$ cat src/rtl/sap_pkg.sv
// sap_pkg: widths and control-word bit positions shared across the SAP CPU blocks
package sap_pkg;
    localparam int ADDR_W = 4;
    localparam int DATA_W = 8;
    localparam int DEPTH  = 16;
    localparam int CTRL_L_MA = 0;
    localparam int CTRL_L_MD = 1;
    localparam int CTRL_CE   = 2;
    localparam int CTRL_L_R  = 3;
    localparam int CTRL_W    = 4;
endpackage

$ cat src/rtl/sap_memory_block_if.sv
// sap_memory_block_if: bus, control strobes and programming port of the memory stage
interface sap_memory_block_if;
    import sap_pkg::*;
    logic [DATA_W-1:0] bus_in;
    logic              ctrl_mar_addr_load_n;
    logic              ctrl_mar_mem_load_n;
    logic              ctrl_ram_en_n;
    logic              ctrl_ram_load_n;
    logic [DATA_W-1:0] bus_out;
    logic              bus_out_en;
    logic              prog_mode;
    logic              prog_valid;
    logic [DATA_W-1:0] prog_data;
    logic              prog_ready;
    logic              prog_done;
    logic [ADDR_W-1:0] mar_addr;
    modport master (
        output bus_in, ctrl_mar_addr_load_n, ctrl_mar_mem_load_n, ctrl_ram_en_n, ctrl_ram_load_n,
        output prog_mode, prog_valid, prog_data,
        input  bus_out, bus_out_en, prog_ready, prog_done, mar_addr
    );
    modport slave (
        input  bus_in, ctrl_mar_addr_load_n, ctrl_mar_mem_load_n, ctrl_ram_en_n, ctrl_ram_load_n,
        input  prog_mode, prog_valid, prog_data,
        output bus_out, bus_out_en, prog_ready, prog_done, mar_addr
    );
endinterface

$ cat src/rtl/sap_ram16x8.sv
// sap_ram16x8: unreset register-array RAM, synchronous write, asynchronous read
module sap_ram16x8
    import sap_pkg::*;
(
    input  logic              clk,
    input  logic              we,
    input  logic [ADDR_W-1:0] waddr,
    input  logic [DATA_W-1:0] wdata,
    input  logic [ADDR_W-1:0] raddr,
    output logic [DATA_W-1:0] rdata
);
    logic [DATA_W-1:0] mem [DEPTH];

    always_ff @(posedge clk)
        if (we) mem[waddr] <= wdata;

    assign rdata = mem[raddr];
endmodule

$ cat src/rtl/sap_memory_block.sv
// sap_memory_block: MAR, MDR and 16x8 RAM of the SAP CPU, with a sequential programming port
module sap_memory_block
    import sap_pkg::*;
(
    input  logic               clk,
    input  logic               rst,
    sap_memory_block_if.slave  mb
);
    localparam logic [1:0] IDLE = 2'd0;
    localparam logic [1:0] LOAD = 2'd1;
    localparam logic [1:0] DONE = 2'd2;

    logic [1:0]        state;
    logic [ADDR_W-1:0] mar;
    logic [ADDR_W-1:0] ptr;
    logic [DATA_W-1:0] mdr;
    logic [DATA_W-1:0] ram_q;
    logic              run;
    logic              accept;
    logic              we;

    assign run    = !mb.prog_mode;
    assign accept = mb.prog_ready && mb.prog_valid;
    // reset wins over any write request on the same edge, so RAM stays untouched
    assign we     = !rst && (run ? !mb.ctrl_ram_load_n : accept);

    sap_ram16x8 u_ram (
        .clk   (clk),
        .we    (we),
        .waddr (run ? mar : ptr),
        .wdata (run ? mdr : mb.prog_data),
        .raddr (mar),
        .rdata (ram_q)
    );

    always_ff @(posedge clk) begin
        if (rst) begin
            state <= IDLE;
            ptr   <= '0;
            mar   <= '0;
            mdr   <= '0;
        end else begin
            if (run && !mb.ctrl_mar_addr_load_n) mar <= mb.bus_in[ADDR_W-1:0];
            if (run && !mb.ctrl_mar_mem_load_n) mdr <= mb.bus_in;
            if (run) begin
                state <= IDLE;
                ptr   <= '0;
            end else if (state == IDLE) begin
                state <= LOAD;
                ptr   <= '0;
            end else if (accept) begin
                ptr <= ptr + 1'b1;
                if (ptr == ADDR_W'(DEPTH - 1)) state <= DONE;
            end
        end
    end

    assign mb.bus_out_en = !rst && run && !mb.ctrl_ram_en_n;
    assign mb.bus_out    = mb.bus_out_en ? ram_q : '0;
    assign mb.prog_ready = state == LOAD && mb.prog_mode;
    assign mb.prog_done  = state == DONE;
    assign mb.mar_addr   = mar;
endmodule

$ cat src/flat_wrapper.sv
// flat-port wrapper written by rule: the top's interface ports become plain ports
module sap_memory_block_flat import sap_pkg::*;
  (clk, rst, mb_bus_in, mb_ctrl_mar_addr_load_n, mb_ctrl_mar_mem_load_n, mb_ctrl_ram_en_n, mb_ctrl_ram_load_n, mb_prog_mode, mb_prog_valid, mb_prog_data, mb_bus_out, mb_bus_out_en, mb_prog_ready, mb_prog_done, mb_mar_addr);
  sap_memory_block_if mb_i ();
  input  logic clk;
  input  logic rst;
  input wire logic [$bits(mb_i.bus_in)-1:0] mb_bus_in;
  input wire logic [$bits(mb_i.ctrl_mar_addr_load_n)-1:0] mb_ctrl_mar_addr_load_n;
  input wire logic [$bits(mb_i.ctrl_mar_mem_load_n)-1:0] mb_ctrl_mar_mem_load_n;
  input wire logic [$bits(mb_i.ctrl_ram_en_n)-1:0] mb_ctrl_ram_en_n;
  input wire logic [$bits(mb_i.ctrl_ram_load_n)-1:0] mb_ctrl_ram_load_n;
  input wire logic [$bits(mb_i.prog_mode)-1:0] mb_prog_mode;
  input wire logic [$bits(mb_i.prog_valid)-1:0] mb_prog_valid;
  input wire logic [$bits(mb_i.prog_data)-1:0] mb_prog_data;
  output wire logic [$bits(mb_i.bus_out)-1:0] mb_bus_out;
  output wire logic [$bits(mb_i.bus_out_en)-1:0] mb_bus_out_en;
  output wire logic [$bits(mb_i.prog_ready)-1:0] mb_prog_ready;
  output wire logic [$bits(mb_i.prog_done)-1:0] mb_prog_done;
  output wire logic [$bits(mb_i.mar_addr)-1:0] mb_mar_addr;
  assign mb_i.bus_in = mb_bus_in;
  assign mb_i.ctrl_mar_addr_load_n = mb_ctrl_mar_addr_load_n;
  assign mb_i.ctrl_mar_mem_load_n = mb_ctrl_mar_mem_load_n;
  assign mb_i.ctrl_ram_en_n = mb_ctrl_ram_en_n;
  assign mb_i.ctrl_ram_load_n = mb_ctrl_ram_load_n;
  assign mb_i.prog_mode = mb_prog_mode;
  assign mb_i.prog_valid = mb_prog_valid;
  assign mb_i.prog_data = mb_prog_data;
  assign mb_bus_out = mb_i.bus_out;
  assign mb_bus_out_en = mb_i.bus_out_en;
  assign mb_prog_ready = mb_i.prog_ready;
  assign mb_prog_done = mb_i.prog_done;
  assign mb_mar_addr = mb_i.mar_addr;
  sap_memory_block u_core (.clk(clk), .rst(rst), .mb(mb_i));
endmodule
$ cat config.mk
export PLATFORM = ihp-sg13g2
export DESIGN_NAME = sap_memory_block_flat
export DESIGN_NICKNAME = d
export VERILOG_FILES = /design/src/rtl/sap_pkg.sv /design/src/rtl/sap_memory_block_if.sv /design/src/rtl/sap_ram16x8.sv /design/src/rtl/sap_memory_block.sv /design/src/flat_wrapper.sv
export SDC_FILE = /design/constraint.sdc
export NUM_CORES = 1
export LEC_CHECK = 0
export BUFFER_PORTS_ARGS = -buffer_cell sg13g2_buf_1
export CORE_AREA = 20 20 247 250
export CTS_CLUSTER_SIZE = 7
export DETAILED_ROUTE_END_ITERATION = 16
export DIE_AREA = 0 0 267 270
export PLACE_DENSITY = 0.42
export SETUP_SLACK_MARGIN = 0.2
export SLEW_MARGIN = 5
export SYNTH_ARGS = -nofsm -noshare
export SYNTH_HDL_FRONTEND = slang
export SYNTH_SLANG_ARGS = --single-unit
$ cat constraint.sdc
create_clock -name clk -period 1.1 [get_ports clk]
set_input_delay 0.055 -clock clk [delete_from_list [all_inputs] [get_ports clk]]
set_output_delay 0.055 -clock clk [all_outputs]
set_load 0.005 [all_outputs]
* After elaboration in Yosys (flattened, before gate mapping)
Memories as Yosys holds them, arrays and structs flattened. A register that Yosys moved wholly into a read port is not among the register bits.
Index checks and enable logic that the tools add are counted.
** Storage, ports and cells
- Flip-flop bits (word level) :: 18
- Bits in writable memories :: 128
- Input port bits :: 24
- Output and inout bits :: 15
- Logic and storage cells :: 42
- Memories :: 1
** Memory list
- u_core.u_ram.mem :: depth 16, width 8, read ports 1, clocked after Yosys merged registers in 1, write ports 1, line sap_ram16x8.sv:12 : logic [DATA_W-1:0] mem [DEPTH];
** Cells by class
- Add/subtract/negate cells :: 1
- Equality and inequality tests :: 3
- Muxes and demuxes :: 11
- Bitwise gates (word level) :: 1
- Reductions and logical operators :: 20
** Operators by type and width (number)
- $mux 8 :: 2
- $mux 4 :: 3
- $logic_and 1x1->1 :: 7
- $logic_not 1->1 :: 6
- $mux 1 :: 6
- $add 4x1->4 const B :: 1
- $eq 4x4->1 const B :: 1
- $reduce_and 2->1 :: 2
- $reduce_bool 2->1 :: 2
- $reduce_or 3->1 :: 1
- $eq 2x1->1 const B :: 1
- $eq 2x2->1 const B :: 1
- $logic_not 2->1 :: 1
- $reduce_or 2->1 :: 1
- $not 1->1 :: 1

* Logic depth before layout (Yosys ltp)
Gate-level depths: netlist (run 1).
- Depth in word-level cells :: 7
- Gate-level depth with buffers :: 7
- Depth with buffers taken out :: 4

* Hierarchy
Synthesis (run 1) repeated with hierarchy kept, for this count alone.
** Second synthesis, totals
- Cell total of the unflattened synthesis :: 507
- Area, all modules :: 12847.2 um2
** Modules (own cells, without submodules)
- sap_ram16x8 :: times used 1, cells each 386, area an instance 10918.5 um2, sequential area each 6270.6 um2
- sap_memory_block :: times used 1, cells each 121, area an instance 1928.7 um2, sequential area each 881.8 um2

* Worst setup path before layout (run 1)
No wires, ideal clock.
- Path kind :: reg2reg
- Start :: register u_core.state[1]
- End :: memory u_core.u_ram.mem[4][0]
- Setup time :: 0.122 ns
- Arrival time :: 0.953 ns
- Required time :: 0.978 ns
- Setup slack :: 0.025 ns
- Cell stages (with the launch flop) :: 7
- Buffers on the path :: 2
- Period minus slack after synthesis :: 1.075 ns
- Cells stage by stage :: dfrbpq_1 nand2b_1 buf_4 or4_1 a21oi_2 buf_8 mux2_1
** Between the ends
- Longest elaborated chain between the ends :: 7
** RTL lines
- start: declaration :: line sap_memory_block.sv:13 : logic [1:0] state;
- start signal: assignment :: line sap_memory_block.sv:38 : state <= IDLE;
- start signal: assignment :: line sap_memory_block.sv:46 : state <= IDLE;
- start signal: assignment :: line sap_memory_block.sv:49 : state <= LOAD;
- $eq 2x1->1 :: line sap_memory_block.sv:60 : assign mb.prog_ready = state == LOAD && mb.prog_mode;
- $logic_and 1x1->1 :: line sap_memory_block.sv:60
- $logic_and 1x1->1 :: line sap_memory_block.sv:23 : assign accept = mb.prog_ready && mb.prog_valid;
- $mux 1 :: line sap_memory_block.sv:25 : assign we = !rst && (run ? !mb.ctrl_ram_load_n : accept);
- $logic_and 1x1->1 :: line sap_memory_block.sv:25
- $mux 1 :: line sap_ram16x8.sv:15 : if (we) mem[waddr] <= wdata;
- $mux 1 (not written as such) :: line sap_ram16x8.sv:15
- end: declaration :: line sap_ram16x8.sv:12
No other way between the ends.

==> flow_summary.ini, run 1 <==
[synth]
syn_area_per_cell_um2 = 25.3
synth_most_common_cell = dfrbpq_1
yosysSeqAreaShare_pct = 55.7
syn_inst = 521
synth_largest_area_cell = dfrbpq_1
synth_ff_type = dfrbpq_1
syn_area_um2 = 13200
yosysUniqueCellTypes = 33
synth_common_cells = dfrbpq_1 (150), mux2_1 (143), nand2_1 (33)
ys_ff_latch = 150
synth_area_leaders = dfrbpq_1 (56%), mux2_1 (20%), mux4_1 (9.0%)
ys.warnings.count = 1
synth_top_area_share_pct = 55.7

[clock_tree]
cts_made_buffers = 49
tritoncts = done
clk_pin_slew_ns = 0.03
clk_path_buf_depth = 3
h-tree-depth = 5
insertion_delay_ns = 0.37
cts_sinks = 150
clock-root-buffer = buf_8

[timing]
drv_fanout = 1
tightest_slew_ns = 0.216
rsz0062_at_grt = yes
hold_viol_final = 0
postLayoutSetupSlackWorst_ns = -0.268
fin_crit_sh_pct = 124
clock_skew_ns = 0.00548
finalSetupViolCount = 80
max_freq_mhz = 731
relSlewSlack_pct = 91.4
slew_violations = 0
fin_crit_ns = 1.37

[route]
dr.pass1.iters = 4
vias = 4673
routed_wl_mm = 27.7
drcViolationCount = 0
via_per_inst = 5.61
drtIter0Drc = 122
ant_nets = 0
routedWlPerCell_um = 33.2

[cells_and_area]
syn2layout_area_growth_pct = 31.8
design_area_um2 = 17400
diodes = 0
final_layout_size_suffix_gt1_share_pct = 19.2
finalNetCount = 849

[floorplan]
die_y_um = 270
fp-row-count = 60
start_util_pct = 25.7
die_x_um = 267
taps = 0
dieArea_um2 = 72100
coreArea_um2 = 51400
io_pins = 39

[pwr]
vdd_ir_drop_max_uv = 10800
powerDensity_nw_per_um2 = 862
leakage_nw = 2250

[global_routing]
grt_antenna_before_repair = 0
grt_first_pass_wirelength_mm = 41.2
grtUsageTotal_pct = 5.19
grt-ovfl-total = 0
grt_pass1_vias = 5290
grt_max_degree = 17

[critical_path]
rr_worst_depth = 6
critPathCaptureType = output pin
crit_type = reg -> out
worstPathMaxFanout = 8
start_kind = register
critPathRequiredTime_ns = 1.04
worst_ep_arrival_time_ns = 1.31

[place]
port_buffers = 38
place.gp.congestion = 0.509
place_ws_ns = -0.133
place_hpwl_mm = 19.8
placed_cell_area_um2 = 15300

[hold_path]
min_delay_path_depth = 3
hold_class = in -> reg

[run]
max-cap-violations = 0

[run_status]
status = complete, but fails checks
violations = max-fanout violations, negative setup slack
==> timing repair <==
action	in CTS	in global routing
setup buffers	12	3
pin swaps	24	12
gates cloned	0	0
setup endpoints to repair	142	146
resized for setup	29	15
hold endpoints to repair	16	0
hold buffers	10	0
==> worst max-delay path, stage by stage (launching register included) <==
cell and delay, ns:
dfrbpq_2 0.22, buf_16 0.11, buf_8 0.08, mux4_1 0.23, a22oi_1 0.10, nand2_1 0.10, buf_2 0.10
==> area by class of cell <==
cell class,instances,area [um2]
Clock inverter,10,54.4
Fill cell,3215,34000
Inverter,6,34.5
Timing Repair Buffer,157,2140
Clock buffer,49,1500
Multi-Input combinational cell,311,5200
Sequential cell,150,7360
Tie cell,150,1090
==> logic make-up after synthesis <==
kind of cell	count (synthesis)	share of synthesized area, %
and+or+nand+nor	79	5.52
buffers and inverters	59	5.34
other	1	0.0550
muxes	174	28.6
xor gates and xnor gates	4	0.440
DFF	150	55.7
AOI/OAI and AO/OA	54	4.28
==> through the flow <==
stage | std cells | power, mW | util (%) | hold slack [ns] | TNS [ns]
finish | 833 | 15.0 | 33.8 | 0.0432 | -4.73
global route | 833 | 15.4 | 33.8 | 0.0401 | -14.16
CTS | 830 | 15.1 | 33.6 | 0.0210 | -6.24
detailed placement | 749 | 8.70 | 29.7 | 0.236 | -12.61
global placement | 749 | 8.69 | 29.7 | 0.233 | -8.76
floorplan | 670 | 8.43 | - | 0.141 | 0
==> cells in the final DEF, fill, tap and decap left out, drive strengths merged <==
cell	count
a22oi	15
nor4	4
o21ai	12
nor2b	1
or2	1
nor2	13
mux2	143
buf	196
a21o	1
a21oi	26
nand2	34
dfrbpq	150
nand2b	9
nor3	5
tiehi	150
or4	4
nand3	2
and2	2
inv	16
nand3b	3
mux4	31
and3	1
xnor2	4
dlygate4sd3	10
==> metal layers <==
layer / vias up / wire [um] / global-route usage [%]
Metal1: 2524 / - / -
Metal2: 2115 / 14200 / 12.0
Metal3: 34 / 13300 / 9.06
Metal4: 0 / 160 / 0
Metal5: - / 0 / 0
==> sequential cells by signal, indices dropped and copies added, names as in the netlist, named ones only <==
name                count
u_core.mb.mar_addr      4
u_core.state            2
u_core.u_ram.mem      128
u_core.ptr              4
u_core.mdr              8
==> final timing paths <==
path	from	endpoint	slack (ns)
setup reg to reg	u_core.ptr[3]	u_core.u_ram.mem[7][7]	-0.07
hold / removal	mb_prog_data[6]	u_core.u_ram.mem[4][6]	0.04
hold reg to reg	u_core.mdr[1]	u_core.mdr[1]	0.30
setup / recovery	register	mb_bus_out[1]	-0.27
==> where the power goes <==
group | switching (mW) | internal [mW]
logic | 0.358 | 0.501
clock network | 1.95 | 4.34
registers | 0.0969 | 7.74
total | 2.40 | 12.6
(Power assumes the default switching activity.)
==> run 2, diff against run 1 <==
Settings changed: CTS_BUF_LIST set to sg13g2_buf_8, SLEW_MARGIN 5 to 20.
==> flow_summary.ini, run 2 (synthesis gave the netlist of run 1 again) <==
[cells_and_area]
largest_register_ffs = 128
reg_top3 = u_core.u_ram.mem: 128 flops, u_core.mdr: 8 flops
final_common_cell = tiehi
final_cell_mix = tiehi (150), dfrbpq_1 (147), mux2_1 (143)
final_util_pct = 33.0
final.fill_count = 3247
regMostFlops = u_core.u_ram.mem
finalNetCount = 841
syn2layout_area_growth_pct = 28.4
diodes = 0
final_layout_size_suffix_gt1_share_pct = 18.8

[place]
place_hpwl_mm = 19.8
place.gp.congestion = 0.509
port_buffers = 38

[run_status]
violations = max-fanout violations, negative setup slack
status = complete, but fails checks

[global_routing]
grtUsageTotal_pct = 5.18
grt_first_pass_wirelength_mm = 41.1
grt_antenna_before_repair = 0
grt-ovfl-total = 0
grt_max_degree = 17
grtUsagemetal3_pct = 9.08
grt_pass1_vias = 5283
metal4_usage_pct = 0
grtUsagemetal2_pct = 11.9
globalRoute.busiestLayer = Metal2

[timing]
postLayoutSetupSlackWorst_ns = -0.203
rsz0062_at_grt = yes
slew_violations = 0
tightest_slew_ns = 0.205
fin_crit_sh_pct = 118
finalSetupViolCount = 76
max_freq_mhz = 768
fin_setup_tns_ns = -4.13
clock_skew_ns = 0.00740
hold_viol_final = 0
relSlewSlack_pct = 91.8
fin_crit_ns = 1.30
drv_fanout = 1

[critical_path]
start_kind = register
cp_slowest_cell = mux4_1
worstPathCellList = buf_16, buf_8, mux4_1, a22oi_1, nand2_1, buf_2
crit_family = buffers and inverters
critPathRequiredTime_ns = 1.04
worst_ep_arrival_time_ns = 1.25
crit_type = reg -> out
critPathCaptureType = output pin
critical-path-max-stage-delay_ns = 0.23
worstPathMaxFanout = 8
path_buf_inv = 3

[clock_tree]
clk_path_buf_depth = 3
h-tree-depth = 5
tritoncts = done
cts_made_buffers = 49
insertion_delay_ns = 0.30
cts_sinks = 150
clk_pin_slew_ns = 0.03
clock-root-buffer = buf_8

[floorplan]
start_util_pct = 25.7
die_y_um = 270
fp-row-count = 60
io_pins = 39
die_x_um = 267
dieArea_um2 = 72100
coreArea_um2 = 51400
taps = 0

[route]
ant_nets = 0
vias = 4652
routed_wl_mm = 27.6
via_per_inst = 5.64
drtIter0Drc = 153
dr.pass1.iters = 4
routedWlPerCell_um = 33.4
drcViolationCount = 0

[pwr]
powerDensity_nw_per_um2 = 812
vdd_ir_drop_max_uv = 6970
leakage_nw = 2270

[run]
max-cap-violations = 0

[hold_path]
hold_class = in -> reg
## run 2: cell type report
| cell class | instances | area, um2 | area share (%) |
|---|---|---|---|
| Sequential cell | 150 | 7350 | 43.4 |
| Multi-Input combinational cell | 311 | 5210 | 30.7 |
| Timing Repair Buffer | 149 | 2040 | 12.1 |
| Clock buffer | 49 | 1160 | 6.83 |
| Tie cell | 150 | 1090 | 6.43 |
| Clock inverter | 10 | 54.4 | 0.321 |
| Inverter | 6 | 34.5 | 0.204 |
## run 2: worst paths after layout
| check | depth (start not counted) | to | from | slack [ns] |
|---|---|---|---|---|
| min reg2reg | 2 | u_core.mdr[1] | u_core.mdr[1] | 0.30 |
| max reg2reg | 6 | u_core.u_ram.mem[7][7] | u_core.ptr[3] | -0.08 |
| max | 6 | mb_bus_out[1] | register | -0.20 |
| min | 4 | u_core.mdr[1] | mb_ctrl_mar_mem_load_n | 0.03 |
## run 2: metal layers
layer	wire length (um)	up-vias
Metal1	-	2500
Metal2	14100	2115
Metal3	13300	37
Metal4	163	0
Metal5	0	-
## run 2: repair_timing
| item | in CTS | in global routing |
|---|---|---|
| setup buffers | 6 | 3 |
| resized for setup | 25 | 13 |
| endpoints found under the hold margin | 16 | 0 |
| pin swaps | 22 | 7 |
| hold buffers | 8 | 0 |
| endpoints found under the setup margin | 142 | 144 |
## run 2: where the power goes
group	total, mW	switching [mW]	internal [mW]
Clock	5.06	1.77	3.28
Sequential	7.84	0.0972	7.74
Combinational	0.855	0.358	0.496
Total	13.7	2.23	11.5
## run 2: tightest hold or removal path: stages
cell and delay (ns):
buf_1 0.07, nor2_2 0.07, nand2_1 0.05, a21oi_1 0.05
## run 2: metrics by stage
step	cell area, um2	hold slack, ns	setup slack [ns]	power (mW)	std cells
final	16900	0.0326	-0.203	13.7	825
after global routing	16900	0.0326	-0.342	14.2	825
after CTS	16900	0.0117	-0.265	13.8	822
after detailed placement	15300	0.236	-0.133	8.70	749
after global placement	15300	0.233	-0.0961	8.69	749
after floorplan	14300	0.141	0.0602	8.43	670
==> run 3, diff against run 2 <==
Settings changed: CORE_AREA 20 20 247 250 to 20 20 236 261, DIE_AREA 0 0 267 270 to 0 0 256 281.
==> flow_summary.ini, run 3 (synthesis gave the netlist of run 1 again) <==
[clock_tree]
h-tree-depth = 5
clk_pin_slew_ns = 0.03
clk_path_buf_depth = 3
insertion_delay_ns = 0.31
clock-root-buffer = buf_8
cts_sinks = 150
tritoncts = done
cts_made_buffers = 49

[cells_and_area]
final_common_cell = tiehi
final.fill_count = 3288
syn2layout_area_growth_pct = 27.8
finalNetCount = 847
largest_register_ffs = 128
final_cell_mix = tiehi (150), dfrbpq_1 (145), mux2_1 (142)
stdcell_count = 831
final_layout_size_suffix_gt1_share_pct = 19.1
final_util_pct = 32.8
reg_top3 = u_core.u_ram.mem: 128 flops, u_core.mdr: 8 flops
diodes = 0
regMostFlops = u_core.u_ram.mem

[global_routing]
metal4_usage_pct = 0
grt_antenna_before_repair = 0
grtUsageTotal_pct = 5.10
grt_max_degree = 17
grtUsagemetal2_pct = 12.5
grtUsagemetal3_pct = 8.29
grt-ovfl-total = 0
grt_first_pass_wirelength_mm = 40.4
grt_pass1_vias = 5287
globalRoute.busiestLayer = Metal2

[timing]
fin_setup_tns_ns = -6.04
postLayoutSetupSlackWorst_ns = -0.215
relSlewSlack_pct = 91.9
fin_crit_ns = 1.32
slew_violations = 0
hold_viol_final = 0
tightest_slew_ns = 0.203
drv_fanout = 1
clock_skew_ns = 0.00731
rsz0062_at_grt = yes
fin_worst_hold_slack_ns = 0.0322
max_freq_mhz = 760
fin_crit_sh_pct = 120
finalSetupViolCount = 125

[route]
routed_wl_mm = 27.0
dr.pass1.iters = 4
vias = 4675
routedWlPerCell_um = 32.5
drtIter0Drc = 157
drcViolationCount = 0
via_per_inst = 5.63
ant_nets = 0

[critical_path]
cp_slowest_cell = mux4_1
critPathRequiredTime_ns = 1.04
crit_path_end = mb_bus_out[0]
crit_family = buffers and inverters
reg2reg_to = u_core.u_ram.mem[3][3]
rr_startpoint = u_core.state[1]
crit_type = reg -> out
critPathCaptureType = output pin
worst_ep_arrival_time_ns = 1.26
start_kind = register
cp.depth = 6
path_buf_inv = 3
worstPathCellList = buf_8, buf_16, mux4_1, a22oi_1, nand2_2, buf_2
critical-path-max-stage-delay_ns = 0.24
worstPathMaxFanout = 7
rrSetupSlack_ns = -0.11
rr_worst_depth = 8

[floorplan]
taps = 0
coreArea_um2 = 51300
die_y_um = 281
dieArea_um2 = 71900
die_x_um = 256
io_pins = 39
fp-row-count = 63
start_util_pct = 25.7

[run]
max-cap-violations = 0

[run_status]
violations = max-fanout violations, negative setup slack
status = complete, but fails checks

[hold_path]
hold_class = in -> reg

[place]
place_hpwl_mm = 19.9
place.gp.congestion = 0.495
port_buffers = 38
dp.cells = 748

[pwr]
powerDensity_nw_per_um2 = 816
leakage_nw = 2260
vdd_ir_drop_max_uv = 10300
totalPowerFinal_mw = 13.7
-- run 3: cell type report --
class | count | area, um2 | share of cell area [%]
sequential | 150 | 7360 | 43.7
multi-input combinational | 311 | 5220 | 31.0
clock buffer | 49 | 1160 | 6.86
inverter | 6 | 45.4 | 0.269
clock inverter | 10 | 54.4 | 0.323
tie | 150 | 1090 | 6.46
timing repair buffer | 155 | 1930 | 11.4
-- run 3: metal layers --
layer,wire [um],vias to the layer above
Metal5,0,-
Metal4,180,0
Metal3,11800,30
Metal2,15000,2140
Metal1,-,2505
-- run 3: repair_timing --
item,4_1_cts,5_1_grt
setup endpoints to repair,142,144
setup buffers,10,6
pin swaps,16,12
hold buffers,8,0
endpoints found under the hold margin,14,0
gates resized for setup,29,21
-- run 3: power by group --
part           internal (mW)  switching, mW
Sequential              7.74         0.0924
Clock                   3.28           1.80
Combinational          0.470          0.362
Total                   11.5           2.25
-- run 3: tightest hold or removal path: cells and delay by family --
family / cells / cell delay (ns)
AO/OA/AOI/OAI: 1 / 0.05
buffers and inverters: 1 / 0.07
AND/OR/NAND/NOR: 2 / 0.13
-- run 3: how the worst min path moves through the flow --
stage / from / endpoint / slack (ns) / cells after the start
2_1_floorplan: mb_ctrl_ram_en_n / mb_bus_out_en / 0.14 / 1
6_report: mb_ctrl_mar_mem_load_n / u_core.mdr[7] / 0.03 / 4
3_5_place_dp: mb_bus_in[7] / u_core.mdr[7] / 0.23 / 3
4_1_cts: mb_ctrl_mar_mem_load_n / u_core.mdr[7] / 0.002 / 4
3_3_place_gp: mb_bus_in[7] / u_core.mdr[7] / 0.22 / 3
5_1_grt: mb_ctrl_mar_mem_load_n / u_core.mdr[2] / 0.02 / 4
-- run 3: through the flow --
step                      setup WS [ns]  instance area [um2]
after floorplan                  0.0602                14300
after global placement          -0.0884                15100
after detailed placement        -0.0919                15100
after CTS                        -0.283                16700
after global routing             -0.352                16800
final                            -0.215                16800
